`src/rtl/alu_sequencer.sv`:
```
// Purpose : instruction fetch/decode sequencer that drives the ALU operand bus for an 8-bit CPU.
// Latency : ALU op is 3 + ALU_LAT cycles (FETCH, DECODE, EXEC x ALU_LAT, WB) with zero-wait memory.
// Backpressure: FETCH/IMM hold mem_req/mem_addr until mem_ack; nothing else stalls.
//
// Ports
//   clk, rst             : single clock, synchronous active-high reset
//   run                  : start / resume pulse, honoured only in IDLE and HALT
//   mem_req/mem_addr     : program-memory read request, address = pc while requesting
//   mem_ack/mem_rdata    : memory reply, data valid in the ack cycle
//   alu_inst/alu_ra/rb   : registered ALU inputs, loaded on DECODE of an ALU op and held afterwards
//   alu_rd/alu_flags     : ALU result, sampled in WB (ALU_LAT cycles after the inputs settle)
//   flags, pc            : architectural flags and program counter
//   busy, halted         : status (busy outside IDLE/HALT, halted in HALT)
//   dbg_sel/dbg_data     : combinational register-file read port
module alu_sequencer #(
   parameter int unsigned ALU_LAT  = 2,
   parameter logic [7:0]  RESET_PC = 8'h00
) (
   input  logic       clk,
   input  logic       rst,
   input  logic       run,
   output logic       mem_req,
   output logic [7:0] mem_addr,
   input  logic       mem_ack,
   input  logic [7:0] mem_rdata,
   output logic [7:0] alu_inst,
   output logic [7:0] alu_ra,
   output logic [7:0] alu_rb,
   input  logic [7:0] alu_rd,
   input  logic [7:0] alu_flags,
   output logic [7:0] flags,
   output logic [7:0] pc,
   output logic       busy,
   output logic       halted,
   input  logic [1:0] dbg_sel,
   output logic [7:0] dbg_data
);

   // Instruction byte layout: opcode, a (destination and source A), b (source B).
   typedef struct packed {
      logic [3:0] opcode;
      logic [1:0] a;
      logic [1:0] b;
   } inst_t;

   localparam logic [3:0] OP_NOP  = 4'h0;
   localparam logic [3:0] OP_LDI  = 4'h1;
   localparam logic [3:0] OP_HALT = 4'hF;

   // Wide enough to hold ALU_LAT itself; at least one bit for ALU_LAT == 1.
   localparam int CNT_W = (ALU_LAT < 2) ? 1 : $clog2(ALU_LAT + 1);

   typedef enum logic [2:0] {
      S_IDLE,
      S_FETCH,
      S_DECODE,
      S_IMM,
      S_EXEC,
      S_WB,
      S_HALT
   } state_t;

   state_t           state;
   state_t           state_nxt;
   inst_t            ir;
   logic [7:0]       regs [4];
   logic [CNT_W-1:0] exec_cnt;

   // Per-cycle control strobes produced by the next-state logic.
   logic ir_ld;     // capture fetched opcode byte
   logic pc_inc;    // advance pc after any accepted fetch
   logic imm_we;    // write immediate byte into R[a]
   logic alu_ld;    // launch an ALU op: load operand registers and latency counter
   logic wb_we;     // write ALU result into R[a] and capture flags

   // ------------------------------------------------------------------
   // State register
   // ------------------------------------------------------------------
   always_ff @(posedge clk) begin
      if (rst) begin
         state <= S_IDLE;
      end else begin
         state <= state_nxt;
      end
   end

   // ------------------------------------------------------------------
   // Next-state and control decode
   // ------------------------------------------------------------------
   always_comb begin
      state_nxt = state;
      ir_ld     = 1'b0;
      pc_inc    = 1'b0;
      imm_we    = 1'b0;
      alu_ld    = 1'b0;
      wb_we     = 1'b0;

      case (state)
         S_IDLE: begin
            if (run) state_nxt = S_FETCH;
         end

         S_FETCH: begin
            if (mem_ack) begin
               ir_ld     = 1'b1;
               pc_inc    = 1'b1;
               state_nxt = S_DECODE;
            end
         end

         S_DECODE: begin
            case (ir.opcode)
               OP_NOP:  state_nxt = S_FETCH;
               OP_LDI:  state_nxt = S_IMM;
               OP_HALT: state_nxt = S_HALT;
               default: begin
                  alu_ld    = 1'b1;
                  state_nxt = S_EXEC;
               end
            endcase
         end

         S_IMM: begin
            if (mem_ack) begin
               imm_we    = 1'b1;
               pc_inc    = 1'b1;
               state_nxt = S_FETCH;
            end
         end

         S_EXEC: begin
            // Counter was loaded with ALU_LAT, so EXEC lasts exactly ALU_LAT cycles
            // and WB sees the result of the operands launched at DECODE.
            if (exec_cnt == CNT_W'(1)) state_nxt = S_WB;
         end

         S_WB: begin
            wb_we     = 1'b1;
            state_nxt = S_FETCH;
         end

         S_HALT: begin
            if (run) state_nxt = S_FETCH;
         end

         default: state_nxt = S_IDLE;
      endcase
   end

   // ------------------------------------------------------------------
   // Datapath: pc, instruction register, register file, flags, ALU bus
   // ------------------------------------------------------------------
   always_ff @(posedge clk) begin
      if (rst) begin
         pc       <= RESET_PC;
         ir       <= '0;
         flags    <= '0;
         alu_inst <= '0;
         alu_ra   <= '0;
         alu_rb   <= '0;
         exec_cnt <= '0;
         for (int i = 0; i < 4; i++) begin
            regs[i] <= '0;
         end
      end else begin
         if (pc_inc) pc <= pc + 8'd1;   // natural 8-bit wrap 0xFF -> 0x00

         if (ir_ld) ir <= inst_t'(mem_rdata);

         // Operands are registered here, so they stay fixed through EXEC and WB
         // even when a == b and WB rewrites the source register.
         if (alu_ld) begin
            alu_inst <= ir;
            alu_ra   <= regs[ir.a];
            alu_rb   <= regs[ir.b];
            exec_cnt <= CNT_W'(ALU_LAT);
         end else if (state == S_EXEC) begin
            exec_cnt <= exec_cnt - CNT_W'(1);
         end

         // imm_we and wb_we come from different states and never coincide.
         if (imm_we) regs[ir.a] <= mem_rdata;
         if (wb_we) begin
            regs[ir.a] <= alu_rd;
            flags      <= alu_flags;
         end
      end
   end

   // ------------------------------------------------------------------
   // Outputs
   // ------------------------------------------------------------------
   assign mem_req  = (state == S_FETCH) || (state == S_IMM);
   assign mem_addr = mem_req ? pc : 8'h00;
   assign busy     = (state != S_IDLE) && (state != S_HALT);
   assign halted   = (state == S_HALT);
   assign dbg_data = regs[dbg_sel];

endmodule

```
`config.mk`:
```
export PLATFORM = asap7
export DESIGN_NAME = alu_sequencer
export DESIGN_NICKNAME = d
export VERILOG_FILES = /design/src/rtl/alu_sequencer.sv
export SDC_FILE = /design/constraint.sdc
export NUM_CORES = 1
export LEC_CHECK = 0
export BUFFER_PORTS_ARGS = -buffer_cell BUFx2_ASAP7_75t_R
export CAP_MARGIN = 30
export CORE_MARGIN = 0.5
export CORE_UTILIZATION = 40
export CORNER = BC
export DETAILED_ROUTE_END_ITERATION = 12
export PLACE_DENSITY = 0.67
export RECOVER_POWER = 50
export SYNTH_ARGS = -nofsm -noshare
export SYNTH_HDL_FRONTEND = slang
export SYNTH_SLANG_ARGS = --single-unit
```
`constraint.sdc`:
```
# times in ps, capacitances in fF
create_clock -name clk -period 370 [get_ports clk]
set_input_delay 55.5 -clock clk [delete_from_list [all_inputs] [get_ports clk]]
set_output_delay 55.5 -clock clk [all_outputs]
set_load 1 [all_outputs]
```
==> key figures, run 1 <==
Setup path
  • Crit. path cell count: 5
  • Crit path buf inv count: 1
  • Critical path, cell by cell: INVx1 > AND4x1 > NAND2x1 > OR3x1 > OA211x2
  • Critical Path Sink Type: flop
  • Crit-path max FO: 24
  • Slowest-stage cell, CP: DFFHQNx1
  • Worst reg2reg path depth: 5
  • WP data required: 419 ps
  • Critical Path Source Type: flop
  • Worst path arrival time: 352 ps
  • CP peak stage delay: 79 ps
  • Setup CP Type: flop to flop
  • Worst path top cell family by delay: simple AND/OR/NAND/NOR gates

Power
  • Peak VDD IR: 2870 uV
  • Pwr Total: 905 uW
  • P per Cell Area: 11,900 mW/mm^2
  • Leak Pwr: 49.1 nW

Cells and area
  • Area of the multi-input gates: 35.6 um^2
  • Ant. Diodes: 0
  • FF/Latch Area: 24.8 um^2
  • Number of fill cells: 848
  • Fin area: 75.8 um^2
  • Area grow syn2layout: 12.3%
  • Share of post-route cells with drive strength above 1: 0.365
  • Utilization after layout: 0.463
  • Final Net Count: 642

Placement
  • Cell Area, Placed: 73.5 um^2
  • Post-DP HPWL: 1.09 mm
  • Final Wtd Congestion: 0.573
  • IO Port Bufs: 88

Synthesis
  • Yosys cell types: 31
  • Post-Synthesis Cell Area: 67.5 um^2
  • Post-synthesis simple-gate area fraction: 0.227
  • Adder-Cell Fraction of Synth Area: 0
  • Synth warn: 1
  • Largest family of logic cells by synthesized area: compound AO/OA/AOI/OAI gates
  • Cell with the most instances after synthesis: DFFHQNx1
  • Post-synth top cells: 85 x DFFHQNx1, 84 x OA211x2, 74 x INVx1, 62 x NAND2x1, 46 x OR3x1
  • Async SR Flop Fraction: 0
  • Compound-Gate Fraction of Synth Area: 0.286
  • Top cell type's share of synthesized area: 0.367
  • Post-synthesis register bit count: 85
  • Seq/Total Area, Yosys: 0.367
  • Dominant cell type by area after synthesis: DFFHQNx1
  • Avg Cell Area, Syn: 0.122 um^2
  • XOR/XNOR share of the synthesized area: 0.0168
  • Syn_nets: 582
  • Top post-synthesis cells by area: DFFHQNx1 37%, OA211x2 15%, NAND2x1 8.0%, OR3x1 6.0%, OAI21x1 5.2%
  • Dominant synthesized flop cell: DFFHQNx1
  • Post-synthesis cell count: 552

CTS
  • CTS buffer count: 9
  • Clock root buffer master: BUFx4
  • CTS tree: done
  • Clk sinks: 85
  • CTS max path bufs: 2
  • Post-CTS Hold Buffers: 0
  • Clock-pin slew on the worst setup and hold paths: 22 ps
  • Htree depth: 3
  • Post-CTS Setup Repair Bufs: 0
  • Post-CTS resize count: 0
  • Clock latency on the worst-skew pair: 49 ps

Global routing
  • Number of global-route vias before repair: 4,701
  • GRT Overall Usage: 0.0911
  • Largest net degree at the start of global routing: 33
  • Total gr overflow: 0
  • First-pass GRT wire length: 2.28 mm

Run
  • Max Cap Viol: 0

Min path
  • Hold Path Stages: 2
  • Worst hold path type: primary input to flop

Timing
  • Final hold viol count: 0
  • Final max-slew violation count: 0
  • Final worst path period share: 0.819
  • Clk_skew: 3.89 ps
  • Total Neg Setup Slack: 0 ps
  • Period minus WS final: 303 ps
  • Max-slew headroom: 0.584
  • RSZ-0062 raised after global routing: no
  • Worst slew pin tran: 133 ps
  • Max Freq: 3300 MHz
  • Number of setup violations in the final report: 0

Floorplan
  • DIE AREA: 196 um^2
  • CORE AREA: 164 um^2
  • Cell Rows: 47
  • Ports: 89
  • Chip height: 14.0 um
  • Starting Density: 0.412
  • Die X: 14.0 um

Run status
  • Status: finished, final reports clean

Detailed routing
  • DRC Markers: 0
  • Routed WL: 1.44 mm
  • Antenna-violating nets left: 0
  • Initial DRC count: 116
  • Via count: 5,185
  • Via-to-Cell Ratio: 7.29
  • DR pass1 iterations: 4
  • Routed length per instance: 2.02 um
## cell usage in the layout (no fill, tap or decap), types with 3 or more instances in the layout
| cell | count |
|---|---|
| BUFx2 | 88 |
| DFFHQNx1 | 85 |
| OA211x2 | 84 |
| INVx1 | 76 |
| NAND2x1 | 63 |
| OR3x1 | 46 |
| AO21x1 | 30 |
| OAI21x1 | 30 |
| AND3x1 | 25 |
| AND2x2 | 14 |
| NOR2x1 | 10 |
| BUFx4 | 9 |
| AOI21x1 | 8 |
| XNOR2x2 | 6 |
| OA21x2 | 6 |
| AO221x1 | 5 |
| OR4x1 | 4 |
| OR2x2 | 3 |
| AOI22x1 | 3 |
| BUFx3 | 3 |
## through the flow
step / hold WS, ps / cells / worst slack [ps]
after floorplan: 34.0 / 552 / 178
after global placement: 34.7 / 695 / 125
after detailed placement: 35.1 / 695 / 124
after CTS: 22.3 / 711 / 97.0
after global routing: 20.7 / 711 / 56.2
final: 24.0 / 711 / 66.8
## layer usage
layer  vias to the layer above  GRT usage  wire length, um
M2                        2754      0.215              579
M1                        2017          -                -
M7                           -          0                0
M3                         332      0.175              675
M4                          80     0.0194              121
M6                           0          0                0
M5                           2     0.0360               61
## final timing paths
check | end | start | slack, ps
max | alu_ra[4] | state[1] | 67
min | flags[4] | alu_flags[4] | 24
max reg2reg | alu_ra[4] | state[1] | 67
min reg2reg | regs[3][6] | regs[3][6] | 35
## cell families after synthesis
kind of cell	count (synthesis)
AOI/OAI and AO/OA	169
xor gates and xnor gates	7
buffers and inverters	120
DFF	85
and+or+nand+nor	171
## sequential cells by signal, summed over array words and instances, names as in the netlist
| signal | cells |
|---|---|
| alu_inst | 8 |
| alu_ra | 8 |
| alu_rb | 8 |
| exec_cnt | 2 |
| flags | 8 |
| ir | 8 |
| pc | 8 |
| regs | 32 |
| state | 3 |
## cell type report
type	instances	area share
multi-input combinational	347	0.470
sequential	85	0.327
timing repair buffer	91	0.0881
inverter	78	0.0456
tap	94	0.0362
clock buffer	13	0.0256
clock inverter	3	0.00731
## worst register-to-register path, stage by stage (launching register included)
cell	delay, ps
DFFHQNx1	79
INVx1	48
AND4x1	56
NAND2x1	55
OR3x1	40
OA211x2	26
## where the power goes
group	leakage, nW	total (mW)	internal (mW)	switching, mW
sequential	13.9	0.418	0.384	0.0331
combinational	33.2	0.208	0.102	0.106
clock	1.97	0.280	0.145	0.135
total	49.1	0.905	0.631	0.274
(Power assumes the default switching activity.)
==> run 2, diff against run 1 <==
Clock period 370 ps to 310 ps, I/O delays scaled along.
==> run 2 against run 1 <==
Compared with the run above: critical path type unchanged; clock power increased by 46%; design area increased by 1.1%; largest power group unchanged; setup slack got worse by 9.0 ps; first-iteration DRC count decreased by 14%; combinational power increased by 28%; sequential cell count unchanged; critical endpoint is now alu_rb[4]; sequential share of layout area decreased by 0.35 points; worst hold slack got worse by 9.4 ps; via count increased by 0.46%; core utilization increased by 0.50 points; sequential power increased by 17%.
==> key figures, run 2 (same netlist as run 1, synthesis figures left out) <==
Run status
  • Status: finished, final reports clean

CTS
  • Post-CTS Setup Repair Bufs: 0
  • CTS buffer count: 9
  • Clk sinks: 85
  • Htree depth: 3
  • Clock-pin slew on the worst setup and hold paths: 22 ps
  • CTS tree: done
  • CTS max path bufs: 2
  • Clock latency on the worst-skew pair: 49 ps
  • Clock root buffer master: BUFx4
  • Post-CTS resize count: 0
  • Post-CTS Hold Buffers: 0

Global routing
  • M3 GRT Util: 0.183
  • First-pass GRT wire length: 2.35 mm
  • Largest net degree at the start of global routing: 40
  • M4 Use GR: 0.0231
  • Number of global-route vias before repair: 4,677
  • GRT Overall Usage: 0.0940
  • Total gr overflow: 0
  • Global Route M2 Usage: 0.218
  • Busiest grt layer: M2

Setup path
  • WP data required: 358 ps
  • Setup CP Type: flop to flop
  • Critical Path Source Type: flop
  • Reg2reg start: state[0]
  • Critical Path Sink Type: flop
  • Worst reg2reg path depth: 4
  • Reg2reg end: alu_rb[4]
  • Critical path, cell by cell: AND4x1 > NAND2x1 > OR3x1 > OA211x2
  • Crit path buf inv count: 0
  • Worst path top cell family by delay: simple AND/OR/NAND/NOR gates
  • CP peak stage delay: 69 ps
  • Worst path arrival time: 300 ps
  • R2R setup slack: 58 ps
  • Crit-path max FO: 24
  • Slowest-stage cell, CP: DFFHQNx1

Power
  • Switch share: 0.284
  • Internal power: 831 uW
  • Sequential share of power: 0.419
  • Comb pwr share: 0.229
  • Sw Pwr: 330 uW
  • Leak Pwr: 50.3 nW
  • P per Cell Area: 15,200 mW/mm^2
  • Clock network power share: 0.352
  • Pwr Total: 1.16 mW
  • Peak VDD IR: 3580 uV

Detailed routing
  • Via-to-Cell Ratio: 7.29
  • Initial DRC count: 100
  • DR WL M3: 693 um
  • M4 wire length: 129 um
  • DR pass1 iterations: 4
  • Via count: 5,209
  • WL M2: 580 um
  • Routed WL: 1.47 mm
  • Antenna-violating nets left: 0
  • DRC Markers: 0
  • Routed length per instance: 2.05 um

Timing
  • Max-slew headroom: 0.608
  • Max Freq: 3970 MHz
  • Final hold viol count: 0
  • RSZ-0062 raised after global routing: no
  • Final max-slew violation count: 0
  • Total Neg Setup Slack: 0 ps
  • Period minus WS final: 252 ps
  • Worst slew pin tran: 125 ps
  • Fin worst setup slack: 57.8 ps
  • Number of setup violations in the final report: 0
  • Clk_skew: 3.57 ps
  • Final worst path period share: 0.813

Cells and area
  • Largest register FFs: 32
  • Largest register by flop count: regs
  • Most common cell after layout, fill and taps aside: BUFx2
  • Ant. Diodes: 0
  • Utilization after layout: 0.468
  • Area grow syn2layout: 13.5%
  • Final Net Count: 646
  • Number of fill cells: 854
  • Most frequent cells in the layout: 89 x BUFx2, 85 x DFFHQNx1, 84 x OA211x2
  • Share of post-route cells with drive strength above 1: 0.369

Floorplan
  • Starting Density: 0.412
  • Die X: 14.0 um
  • DIE AREA: 196 um^2
  • CORE AREA: 164 um^2
  • Cell Rows: 47
  • Chip height: 14.0 um
  • Ports: 89

Placement
  • Post-DP HPWL: 1.12 mm
  • IO Port Bufs: 88
  • Final Wtd Congestion: 0.550
  • Post-placement setup slack: 78.6 ps

Run
  • Max Cap Viol: 0

Min path
  • Hold_sp: alu_flags[4]
  • Worst hold path type: primary input to flop
  • Hold Path Stages: 2
  • WHS Endpoint: flags[4]
## run 2: layout make-up
cell class / count / area, um^2 / share of cell area
tap: 94 / 2.74 / 0.0358
sequential: 85 / 24.8 / 0.324
inverter: 78 / 3.50 / 0.0457
timing repair buffer: 95 / 7.07 / 0.0923
clock inverter: 2 / 0.233 / 0.00304
multi-input combinational: 347 / 35.6 / 0.465
clock buffer: 14 / 2.70 / 0.0352
## run 2: stage by stage
stage               std cells  hold slack, ps  instance area (um^2)
floorplan                 552            34.0                  67.5
global placement          699            36.4                  73.9
detailed placement        699            35.8                  73.9
CTS                       715            13.8                  76.8
global route              715            12.7                  76.6
finish                    715            14.7                  76.6
## run 2: power by group through the flow
stage	sequential (mW)	clock (mW)	combinational [mW]
final	0.487	0.408	0.266
after global routing	0.488	0.420	0.279
after CTS	0.487	0.410	0.266
after detailed placement	0.504	0	0.265
after global placement	0.503	0	0.262
after floorplan	0.493	0	0.234
## run 2: metal layers
metal	up-vias	share of wire
M5	2	0.044
M1	2025	-
M4	80	0.088
M2	2784	0.40
M6	0	0
M7	-	0
M3	318	0.47
## run 2: how the worst max path moves through the flow
| stage | start | slack (ps) | end | cells past startpoint |
|---|---|---|---|---|
| after floorplan | state[0] | 126 | regs[3][7] | 6 |
| after global placement | rst | 80 | regs[2][2] | 5 |
| after detailed placement | rst | 79 | regs[2][2] | 5 |
| after CTS | state[0] | 66 | mem_req | 5 |
| after global routing | state[0] | 49 | alu_ra[5] | 4 |
| final | state[0] | 58 | alu_rb[4] | 4 |
==> run 3, diff against run 2 <==
Settings changed: PLACE_DENSITY 0.67 to 0.69.
Clock period 310 ps to 210 ps, I/O delays scaled along.
==> run 3 against run 2 <==
Compared with the run above: critical path depth unchanged; clock skew increased by 0.47 ps; sequential cell count unchanged; first-iteration DRC count increased by 64%; wire length decreased by 0.48%; non-clock buffer count increased by 23; largest power group unchanged.
==> key figures, run 3 (same netlist as run 1, synthesis figures left out) <==
Floorplan
  • CORE AREA: 164 um^2
  • Chip height: 14.0 um
  • DIE AREA: 196 um^2
  • Starting Density: 0.412
  • Cell Rows: 47
  • Ports: 89
  • Die X: 14.0 um

CTS
  • CTS buffer count: 9
  • Htree depth: 3
  • CTS max path bufs: 2
  • CTS tree: done
  • Clock root buffer master: BUFx4
  • Clock latency on the worst-skew pair: 50 ps
  • Clk sinks: 85
  • Clock-pin slew on the worst setup and hold paths: 22 ps

Setup path
  • Slowest-stage cell, CP: DFFHQNx1
  • WP data required: 179 ps
  • Crit path buf inv count: 2
  • Worst path top cell family by delay: flip-flops
  • Critical Path Sink Type: output pin
  • Critical Path Source Type: flop
  • Worst reg2reg path depth: 5
  • R2R setup slack: 6 ps
  • Reg2reg end: alu_ra[4]
  • Critical path, cell by cell: BUFx4f > XNOR2x2 > NAND2x1 > BUFx2
  • CP endpoint: busy
  • Reg2reg start: ir[6]
  • Setup CP Type: flop to output pin
  • Crit. path cell count: 4
  • CP peak stage delay: 43 ps
  • Crit path from: state[1]
  • Worst path arrival time: 174 ps
  • Crit-path max FO: 17

Cells and area
  • Final Net Count: 669
  • Most common cell after layout, fill and taps aside: BUFx2
  • Share of post-route cells with drive strength above 1: 0.399
  • Area grow syn2layout: 16.0%
  • Largest register by flop count: regs
  • Most frequent cells in the layout: 103 x BUFx2, 84 x OA211x2, 83 x DFFHQNx1
  • Largest register FFs: 32
  • Ant. Diodes: 0
  • Utilization after layout: 0.478

Run
  • Max Cap Viol: 0

Min path
  • Hold Path Stages: 2
  • Worst hold path type: primary input to flop

Detailed routing
  • Routed WL: 1.46 mm
  • M4 wire length: 121 um
  • WL M2: 576 um
  • Antenna-violating nets left: 0
  • Routed length per instance: 1.98 um
  • DR WL M3: 698 um
  • Via count: 5,254
  • DRC Markers: 0
  • Via-to-Cell Ratio: 7.12
  • DR pass1 iterations: 4
  • Highest Signal Layer: M5
  • Initial DRC count: 164

Global routing
  • Number of global-route vias before repair: 4,664
  • First-pass GRT wire length: 2.28 mm
  • GRT Overall Usage: 0.0915
  • Largest net degree at the start of global routing: 43
  • Total gr overflow: 0

Placement
  • IO Port Bufs: 88
  • Final Wtd Congestion: 0.565
  • Post-DP HPWL: 1.11 mm

Timing
  • Max Freq: 4860 MHz
  • Total Neg Setup Slack: 0 ps
  • Clk_skew: 4.04 ps
  • Hold_ws: 2.63 ps
  • Worst slew pin tran: 80.8 ps
  • Number of setup violations in the final report: 0
  • Final worst path period share: 0.979
  • Final max-slew violation count: 0
  • Max-slew headroom: 0.748
  • Period minus WS final: 206 ps
  • RSZ-0062 raised after global routing: no
  • Final hold viol count: 0

Power
  • Leak Pwr: 51.6 nW
  • P per Cell Area: 20,800 mW/mm^2
  • Peak VDD IR: 4970 uV

Run status
  • Status: finished, final reports clean
## run 3: changes by cell type in the layout (fill, tap and decap cells not counted), sizes merged
cell | before | now
CKINVDC | 0 | 1
BUF | 109 | 131
## run 3: how the worst min path moves through the flow
stage | end | slack, ps | from
after global routing | ir[1] | 0.3 | mem_rdata[1]
final | ir[2] | 3 | mem_rdata[2]
after global placement | regs[3][7] | 35 | regs[3][7]
after detailed placement | regs[3][7] | 35 | regs[3][7]
after floorplan | regs[3][6] | 34 | regs[3][6]
after CTS | ir[6] | 0.2 | mem_rdata[6]
## run 3: final cells by class
cell class	count	area, um^2
Multi-Input combinational cell	347	35.7
Clock inverter	3	0.554
Fill cell	848	85.5
Timing Repair Buffer	118	9.03
Sequential cell	85	24.8
Clock buffer	13	1.94
Tap cell	94	2.74
Inverter	78	3.53
## run 3: layer usage
| metal | vias to the layer above | track usage |
|---|---|---|
| M1 | 2071 | - |
| M2 | 2807 | 0.217 |
| M3 | 297 | 0.175 |
| M4 | 79 | 0.0233 |
| M5 | 0 | 0.0330 |
| M6 | 0 | 0 |
| M7 | - | 0 |
## run 3: what timing repair did
action                                  CTS  global route
setup buffers                             3             0
endpoints found under the setup margin   10             0
resized for setup                         3             0
endpoints found under the hold margin     8             4
hold buffers                              8             4
## run 3: report_power, final
group | switching [mW] | internal, mW
clock network | 0.237 | 0.255
registers | 0.0263 | 0.678
logic | 0.229 | 0.204
## run 3: stage by stage
step / instances / power [mW] / area (um^2) / setup slack (ps)
2_1_floorplan: 552 / 1.07 / 67.5 / 25.7
3_3_place_gp: 707 / 1.14 / 74.6 / 12.5
3_5_place_dp: 707 / 1.14 / 74.6 / 13.3
4_1_cts: 734 / 1.63 / 78.1 / 5.91
5_1_grt: 738 / 1.67 / 78.3 / 1.60
6_report: 738 / 1.63 / 78.3 / 4.33
